## src/rtl/seq_fft8_pkg.sv

```systemverilog
// Shared types, constants, twiddle ROM, butterfly schedule and magnitude helper
// for the 8-point sequential FFT magnitude engine.
package seq_fft8_pkg;

  localparam int unsigned DW    = 13;
  localparam int unsigned FRAC  = DW - 1;
  localparam int unsigned NPT   = 8;
  localparam int unsigned NSLOT = 12;

  typedef logic signed [DW-1:0] sample_t;

  typedef struct packed {
    sample_t re;
    sample_t im;
  } cplx_t;

  typedef enum logic [1:0] {IDLE, FFT, MAG} state_e;

  // W^k = exp(-j*2*pi*k/8), k = 0..3, in Q1.FRAC
  localparam sample_t TW_RE [4] = '{sample_t'(4095), sample_t'(2896),
                                    sample_t'(0),    sample_t'(-2897)};
  localparam sample_t TW_IM [4] = '{sample_t'(0),     sample_t'(-2897),
                                    sample_t'(-4096), sample_t'(-2897)};

  // Butterfly schedule: slot = stage*4 + butterfly
  localparam logic [2:0] PAIR_A [NSLOT] = '{3'd0, 3'd2, 3'd4, 3'd6,
                                            3'd0, 3'd4, 3'd1, 3'd5,
                                            3'd0, 3'd1, 3'd2, 3'd3};
  localparam logic [2:0] PAIR_B [NSLOT] = '{3'd1, 3'd3, 3'd5, 3'd7,
                                            3'd2, 3'd6, 3'd3, 3'd7,
                                            3'd4, 3'd5, 3'd6, 3'd7};
  localparam logic [1:0] TW_SEL [NSLOT] = '{2'd0, 2'd0, 2'd0, 2'd0,
                                            2'd0, 2'd0, 2'd2, 2'd2,
                                            2'd0, 2'd1, 2'd2, 2'd3};

  localparam logic [DW-1:0] MAG_MAX = DW'((1 << (DW - 1)) - 1);
  localparam logic [DW-1:0] NEG_MIN = {1'b1, {(DW - 1){1'b0}}};

  function automatic logic [2:0] bitrev3(input logic [2:0] i);
    return {i[0], i[1], i[2]};
  endfunction

  function automatic logic [DW-1:0] abs_sat(input logic [DW-1:0] v);
    if (v == NEG_MIN) return MAG_MAX;
    if (v[DW-1])      return -v;
    return v;
  endfunction

  // Alpha-max-plus-beta-min estimate: max + min/4 + min/8
  function automatic logic [DW-1:0] mag(input logic [DW-1:0] re, input logic [DW-1:0] im);
    logic [DW-1:0] ar, ai, mx, mn;
    logic [DW:0]   sum;
    ar  = abs_sat(re);
    ai  = abs_sat(im);
    mx  = (ar > ai) ? ar : ai;
    mn  = (ar > ai) ? ai : ar;
    sum = {1'b0, mx} + {1'b0, mn >> 2} + {1'b0, mn >> 3};
    return (sum > {1'b0, MAG_MAX}) ? MAG_MAX : sum[DW-1:0];
  endfunction

endpackage

```

## src/rtl/seq_fft8_mag_if.sv

```systemverilog
// Start/busy handshake plus sample and magnitude buses of the FFT engine.
interface seq_fft8_mag_if;
  import seq_fft8_pkg::*;

  logic                     start;
  logic                     busy;
  logic [NPT-1:0][DW-1:0]   x;
  logic [NPT-1:0][DW-1:0]   o;

  modport master (output start, output x, input busy, input o);
  modport slave  (input start, input x, output busy, output o);

endinterface

```

## src/rtl/fft8_bfly_unit.sv

```systemverilog
// Registered radix-2 complex butterfly y1=(a+wb)/2, y2=(a-wb)/2 with saturation.
// FFT8_ROUND_EN selects round-half-up instead of truncation for the halving.
module fft8_bfly_unit
  import seq_fft8_pkg::*;
(
  input  logic  clk,
  input  logic  rst,
  input  cplx_t w_i,
  input  cplx_t a_i,
  input  cplx_t b_i,
  output cplx_t y1_o,
  output cplx_t y2_o
);

  localparam int unsigned PW = 2 * DW;
  localparam int unsigned SW = 2 * DW + 2;
  localparam logic signed [SW-1:0] S_MAX = SW'((1 << (DW - 1)) - 1);
  localparam logic signed [SW-1:0] S_MIN = SW'(-(1 << (DW - 1)));
`ifdef FFT8_ROUND_EN
  localparam logic signed [SW-1:0] RND = SW'(1 << FRAC);
`else
  localparam logic signed [SW-1:0] RND = '0;
`endif

  logic signed [PW-1:0] p_rr, p_ii, p_ri, p_ir;
  logic signed [SW-1:0] wb_re, wb_im, a_re, a_im;
  cplx_t                y1_d, y2_d, y1_q, y2_q;

  // Drop FRAC bits of product alignment plus one for the /2, then clamp
  function automatic sample_t scale_sat(input logic signed [SW-1:0] v);
    logic signed [SW-1:0] s;
    s = (v + RND) >>> (FRAC + 1);
    if (s > S_MAX) return S_MAX[DW-1:0];
    if (s < S_MIN) return S_MIN[DW-1:0];
    return s[DW-1:0];
  endfunction

  assign p_rr  = PW'(w_i.re) * PW'(b_i.re);
  assign p_ii  = PW'(w_i.im) * PW'(b_i.im);
  assign p_ri  = PW'(w_i.re) * PW'(b_i.im);
  assign p_ir  = PW'(w_i.im) * PW'(b_i.re);
  assign wb_re = SW'(p_rr) - SW'(p_ii);
  assign wb_im = SW'(p_ri) + SW'(p_ir);
  assign a_re  = SW'(a_i.re) <<< FRAC;
  assign a_im  = SW'(a_i.im) <<< FRAC;

  always_comb begin
    y1_d.re = scale_sat(a_re + wb_re);
    y1_d.im = scale_sat(a_im + wb_im);
    y2_d.re = scale_sat(a_re - wb_re);
    y2_d.im = scale_sat(a_im - wb_im);
  end

  always_ff @(posedge clk) begin
    if (rst) begin
      y1_q <= '0;
      y2_q <= '0;
    end else begin
      y1_q <= y1_d;
      y2_q <= y2_d;
    end
  end

  assign y1_o = y1_q;
  assign y2_o = y2_q;

endmodule

```

## src/rtl/seq_fft8_mag.sv

```systemverilog
// Sequential 8-point DIT FFT amplitude engine: load, 12 in-place butterfly
// slots on one shared unit, then an in-place magnitude pass in natural order.
module seq_fft8_mag
  import seq_fft8_pkg::*;
(
  input  logic          clk,
  input  logic          rst,
  seq_fft8_mag_if.slave bus
);

  state_e                 state_q, state_d;
  logic [4:0]             cnt_q, cnt_d;
  logic                   busy_q;
  logic [NPT-1:0][DW-1:0] re_q, re_d, im_q, im_d;
  logic [3:0]             slot;
  logic [2:0]             ia, ib;
  logic [1:0]             tw;
  cplx_t                  w, a, b, y1, y2;

  // Each slot is two cycles: even cnt feeds the butterfly, odd cnt writes back
  assign slot = cnt_q[4:1];
  assign ia   = PAIR_A[slot];
  assign ib   = PAIR_B[slot];
  assign tw   = TW_SEL[slot];
  assign w    = {TW_RE[tw], TW_IM[tw]};
  assign a    = {re_q[ia], im_q[ia]};
  assign b    = {re_q[ib], im_q[ib]};

  fft8_bfly_unit u_bfly (
    .clk  (clk),
    .rst  (rst),
    .w_i  (w),
    .a_i  (a),
    .b_i  (b),
    .y1_o (y1),
    .y2_o (y2)
  );

  always_comb begin
    state_d = state_q;
    cnt_d   = cnt_q;
    re_d    = re_q;
    im_d    = im_q;
    case (state_q)
      IDLE: ;
      FFT: begin
        cnt_d = cnt_q + 5'd1;
        if (cnt_q[0]) begin
          re_d[ia] = y1.re;
          im_d[ia] = y1.im;
          re_d[ib] = y2.re;
          im_d[ib] = y2.im;
        end
        if (cnt_q == 5'(2 * NSLOT - 1)) begin
          state_d = MAG;
          cnt_d   = '0;
        end
      end
      MAG: begin
        re_d[cnt_q[2:0]] = mag(re_q[cnt_q[2:0]], im_q[cnt_q[2:0]]);
        cnt_d = cnt_q + 5'd1;
        if (cnt_q == 5'(NPT - 1)) begin
          state_d = IDLE;
          cnt_d   = '0;
        end
      end
      default: state_d = IDLE;
    endcase
    // A start in any state restarts with a fresh bit-reversed load
    if (bus.start) begin
      state_d = FFT;
      cnt_d   = '0;
      for (int i = 0; i < int'(NPT); i++) begin
        re_d[i] = bus.x[bitrev3(3'(i))];
      end
      im_d = '0;
    end
  end

  always_ff @(posedge clk) begin
    if (rst) begin
      state_q <= IDLE;
      cnt_q   <= '0;
      busy_q  <= 1'b0;
      re_q    <= '0;
      im_q    <= '0;
    end else begin
      state_q <= state_d;
      cnt_q   <= cnt_d;
      busy_q  <= (state_q != IDLE);
      re_q    <= re_d;
      im_q    <= im_d;
    end
  end

  assign bus.busy = busy_q;
  assign bus.o    = re_q;

endmodule

```

## src/flat_wrapper.sv

```systemverilog
// flat-port wrapper written by rule: the top's interface ports become plain ports
module seq_fft8_mag_flat import seq_fft8_pkg::*;
  (clk, rst, bus_start, bus_x, bus_busy, bus_o);
  seq_fft8_mag_if bus_i ();
  input  logic clk;
  input  logic rst;
  input wire logic [$bits(bus_i.start)-1:0] bus_start;
  input wire logic [$bits(bus_i.x)-1:0] bus_x;
  output wire logic [$bits(bus_i.busy)-1:0] bus_busy;
  output wire logic [$bits(bus_i.o)-1:0] bus_o;
  assign bus_i.start = bus_start;
  assign bus_i.x = bus_x;
  assign bus_busy = bus_i.busy;
  assign bus_o = bus_i.o;
  seq_fft8_mag u_core (.clk(clk), .rst(rst), .bus(bus_i));
endmodule
```

## config.mk

```make
export PLATFORM = asap7
export DESIGN_NAME = seq_fft8_mag_flat
export DESIGN_NICKNAME = d
export VERILOG_FILES = /design/src/rtl/seq_fft8_pkg.sv /design/src/rtl/seq_fft8_mag_if.sv /design/src/rtl/fft8_bfly_unit.sv /design/src/rtl/seq_fft8_mag.sv /design/src/flat_wrapper.sv
export SDC_FILE = /design/constraint.sdc
export NUM_CORES = 2
export LEC_CHECK = 0
export BUFFER_PORTS_ARGS = -buffer_cell BUFx2_ASAP7_75t_R
export CELL_PAD_IN_SITES_DETAIL_PLACEMENT = 0
export CELL_PAD_IN_SITES_GLOBAL_PLACEMENT = 2
export CORE_UTILIZATION = 30
export CORNER = TC
export CTS_CLUSTER_SIZE = 25
export DETAILED_ROUTE_END_ITERATION = 7
export PLACE_DENSITY = 0.61
export SLEW_MARGIN = 10
export SYNTH_ARGS = -nofsm -noshare
export SYNTH_HDL_FRONTEND = slang
export SYNTH_SLANG_ARGS = --single-unit
```

## constraint.sdc

```tcl
# times in ps, capacitances in fF
create_clock -name clk -period 2070 [get_ports clk]
set_clock_uncertainty 5 [all_clocks]
set_input_delay 414 -clock clk [delete_from_list [all_inputs] [get_ports clk]]
set_output_delay 414 -clock clk [all_outputs]
set_load 0.5 [all_outputs]
```

==> metrics.md <==
| Metric | Value |
|---|---|
| Final hold violations | 0 |
| CTS H-tree depth | 1 |
| Worst Hold End | u_core.im_q[39] |
| Slowest cell on crit path | DFFHQNx3 |
| Gr ovfl total | 0 |
| Most area-consuming cells after synthesis | FAx1 14%, DFFHQNx1 12%, XNOR2x2 8.8%, INVx1 6.4%, NAND2x1 6.4% |
| Final WL | 25.64 mm |
| Min cycle time layout | 1858 ps |
| Die ar. | 0.002335 mm^2 |
| Worst Path Max Fanout | 52 |
| RSZ-0062 raised after global routing | no |
| Routed len/inst | 4.280 um |
| Synth cell count leaders | 936 x INVx1, 468 x NAND2x1, 439 x FAx1 |
| Ys Warns | 1 |
| Final worst path period share | 0.8978 |
| Buffers on Ports | 211 |
| Storage cell area | 78.22 um^2 |
| Syn Nets | 6156 |
| Die W | 48.33 um |
| Largest area contributor in the netlist | FAx1 |
| Clock sinks | 268 |
| Post-CTS Setup Inserts | 0 |
| FILL cells | 10636 |
| Number of global-route vias before repair | 46367 |
| Ant diodes | 0 |
| Placed cells | 5961 |
| Initial Utilization | 0.3013 |
| Setup TNS | 0 ps |
| TritonCTS buffer count | 17 |
| Worst-case hold slack | 62.33 ps |
| Final-stage net count | 6100 |
| CTS tree | built |
| Detailed Place HPWL | 20.01 mm |
| CP peak stage delay | 111 ps |
| Number of hold buffers added after CTS | 0 |
| FMAX | 538.1 MHz |
| Total number of placement rows | 171 |
| Chip Height | 48.33 um |
| Pins Over Slew Limit | 0 |
| Mapped Avg Cell Area | 0.1148 um^2 |
| Startpoint Class | register |
| Cells after synthesis | 5610 |
| Reg clk slew, reported paths | 19 ps |
| Clk buf depth | 3 |
| Post-cts resize count | 0 |
| Critical path required time | 2131 ps |
| Drt initial violations | 1392 |
| Crit. End Element | register |
| Status | finished clean |
| ANT nets after route | 0 |
| Largest net degree at the start of global routing | 137 |
| Core box area | 0.002137 mm^2 |
| CTS root buf | BUFx16f |
| Worst Tran Pin Value | 271.0 ps |
| Cell Count, Final, Fillers Out | 5991 |
| Synth Flop Type | DFFHQNx1 |
| Ys async rst share | 0 |
| Cell area after synthesis | 643.8 um^2 |
| Crit-path leading delay family | compound AO/OA/AOI/OAI gates |
| Most frequent cell after synthesis | INVx1 |
| Clk Latency, worst-skew pair | 82 ps |
| Gr usage total | 0.1270 |
| Synthesized flop and latch total | 268 |
| Kind of critical path | register to register |
| Hold Crit Class | register to register |
| Yosys top cell area share | 0.1392 |
| Global-route wire length before repair | 34.57 mm |
| First-pass iteration count of the detailed router | 5 |
| Worst relative slew slack | 0.1532 |
| HP Start | u_core.im_q[39] |
| FF-to-FF End | u_core.u_bfly.y1_o[10] |
| I/O Pins | 212 |
| Worst reg-to-reg setup slack | 212 ps |
| Hold Crit Depth | 2 |
| Placer Congestion | 0.6319 |
| MaxCap Viol Count | 0 |
| Drt drc | 0 |
| Crit-path most repeated cell | INVx1 |
| R2R depth | 41 |
| Sequential area share after synthesis | 0.1214 |
| Vias | 54072 |
| Worst r2r src | u_core.cnt_q[2] |
| Crit path DAT | 1919 ps |
| Vias per cell | 9.026 |
| Multi-input logic area | 497.9 um^2 |
| Synth cell types | 54 |
| Layout area overhead | 2.602% |
| Crit path buf inv count | 12 |
| Share of layout cells above drive strength 1 | 0.3734 |
| Setup violators final | 0 |
[sequential cells by signal, summed over array words and instances, names as in the netlist]
signal and cells:
u_core.bus.o 104, u_core.im_q 104, u_core.u_bfly.y1_o 26, u_core.u_bfly.y2_o 26
u_core.cnt_q 5, u_core.state_q 2, u_core.bus.busy 1
[metal layers]
metal | global-route usage | routed length, um | vias up
M1 | - | - | 17817
M2 | 0.2971 | 9987 | 32137
M3 | 0.2632 | 12550 | 3765
M4 | 0.03722 | 2515 | 347
M5 | 0.01801 | 572 | 6
M6 | 0.0005533 | 14 | 0
M7 | 0 | 0 | -
[through the flow]
| stage | instance area, um^2 | setup WS [ps] | util |
|---|---|---|---|
| 2_1_floorplan | 643.8 | 402.2 | - |
| 3_3_place_gp | 650.8 | 243.6 | 0.3046 |
| 3_5_place_dp | 650.8 | 232.2 | 0.3046 |
| 4_1_cts | 659.7 | 229.3 | 0.3088 |
| 5_1_grt | 660.6 | 154.3 | 0.3092 |
| 6_report | 660.6 | 211.6 | 0.3092 |
[cell type report]
type | count | share of cell area
Multi-Input combinational cell | 4054 | 0.7537
Tap cell | 428 | 0.01889
Clock inverter | 8 | 0.001677
Inverter | 940 | 0.06251
Clock buffer | 20 | 0.01181
Sequential cell | 268 | 0.1184
Timing Repair Buffer | 273 | 0.03302
[tightest hold or removal path, stage by stage, from the launching register on]
cell and delay (ps):
DFFHQNx1 55, NAND2x1 10, AND3x1 15
[logic make-up (layout without fill, tap and decap cells)]
| group | after synthesis | after routing | synth area share |
|---|---|---|---|
| AND/OR/NAND/NOR | 1569 | 1569 | 0.2185 |
| AO/OA/AOI/OAI | 1416 | 1416 | 0.2640 |
| XOR/XNOR | 509 | 509 | 0.1269 |
| adder cells (fa/ha/maj) | 560 | 560 | 0.1638 |
| flip-flops | 268 | 268 | 0.1214 |
| buffers and inverters | 1288 | 1241 | 0.1053 |
[placed cells by master, fill, tap and decap left out, types with 17 or more instances in the layout]
| cell | instances |
|---|---|
| INVx1 | 935 |
| BUFx24 | 17 |
| OA22x2 | 23 |
| XNOR2x2 | 355 |
| NOR2x1 | 195 |
| AO32x1 | 55 |
| OA211x2 | 307 |
| OA31x2 | 18 |
| OAI21x1 | 81 |
| BUFx3 | 57 |
| AO22x1 | 33 |
| OA21x2 | 151 |
| AND4x1 | 25 |
| OR2x2 | 152 |
| NAND2x1 | 468 |
| XOR2x2 | 149 |
| OAI22x1 | 19 |
| OR3x1 | 143 |
| AO222x2 | 77 |
| FAx1 | 439 |
| OR4x1 | 37 |
| AOI21x1 | 61 |
| AO221x1 | 128 |
| MAJx2 | 121 |
| AO21x1 | 361 |
| AND3x1 | 170 |
| DFFHQNx1 | 265 |
| AND2x2 | 331 |
| OA222x2 | 51 |
| BUFx2 | 211 |
[worst max path at each step]
stage / slack (ps) / startpoint / cells past startpoint / endpoint
2_1_floorplan: 402 / u_core.cnt_q[1] / 45 / u_core.u_bfly.y1_o[10]
3_3_place_gp: 244 / u_core.cnt_q[2] / 40 / u_core.u_bfly.y1_o[10]
3_5_place_dp: 232 / u_core.cnt_q[2] / 31 / u_core.u_bfly.y2_o[0]
4_1_cts: 229 / u_core.cnt_q[2] / 31 / u_core.u_bfly.y2_o[0]
5_1_grt: 154 / u_core.cnt_q[2] / 41 / u_core.u_bfly.y1_o[10]
6_report: 212 / u_core.cnt_q[2] / 41 / u_core.u_bfly.y1_o[10]
Power is not shown: default switching activity piles up to over one toggle a cycle in this logic, so the estimate is an artifact.
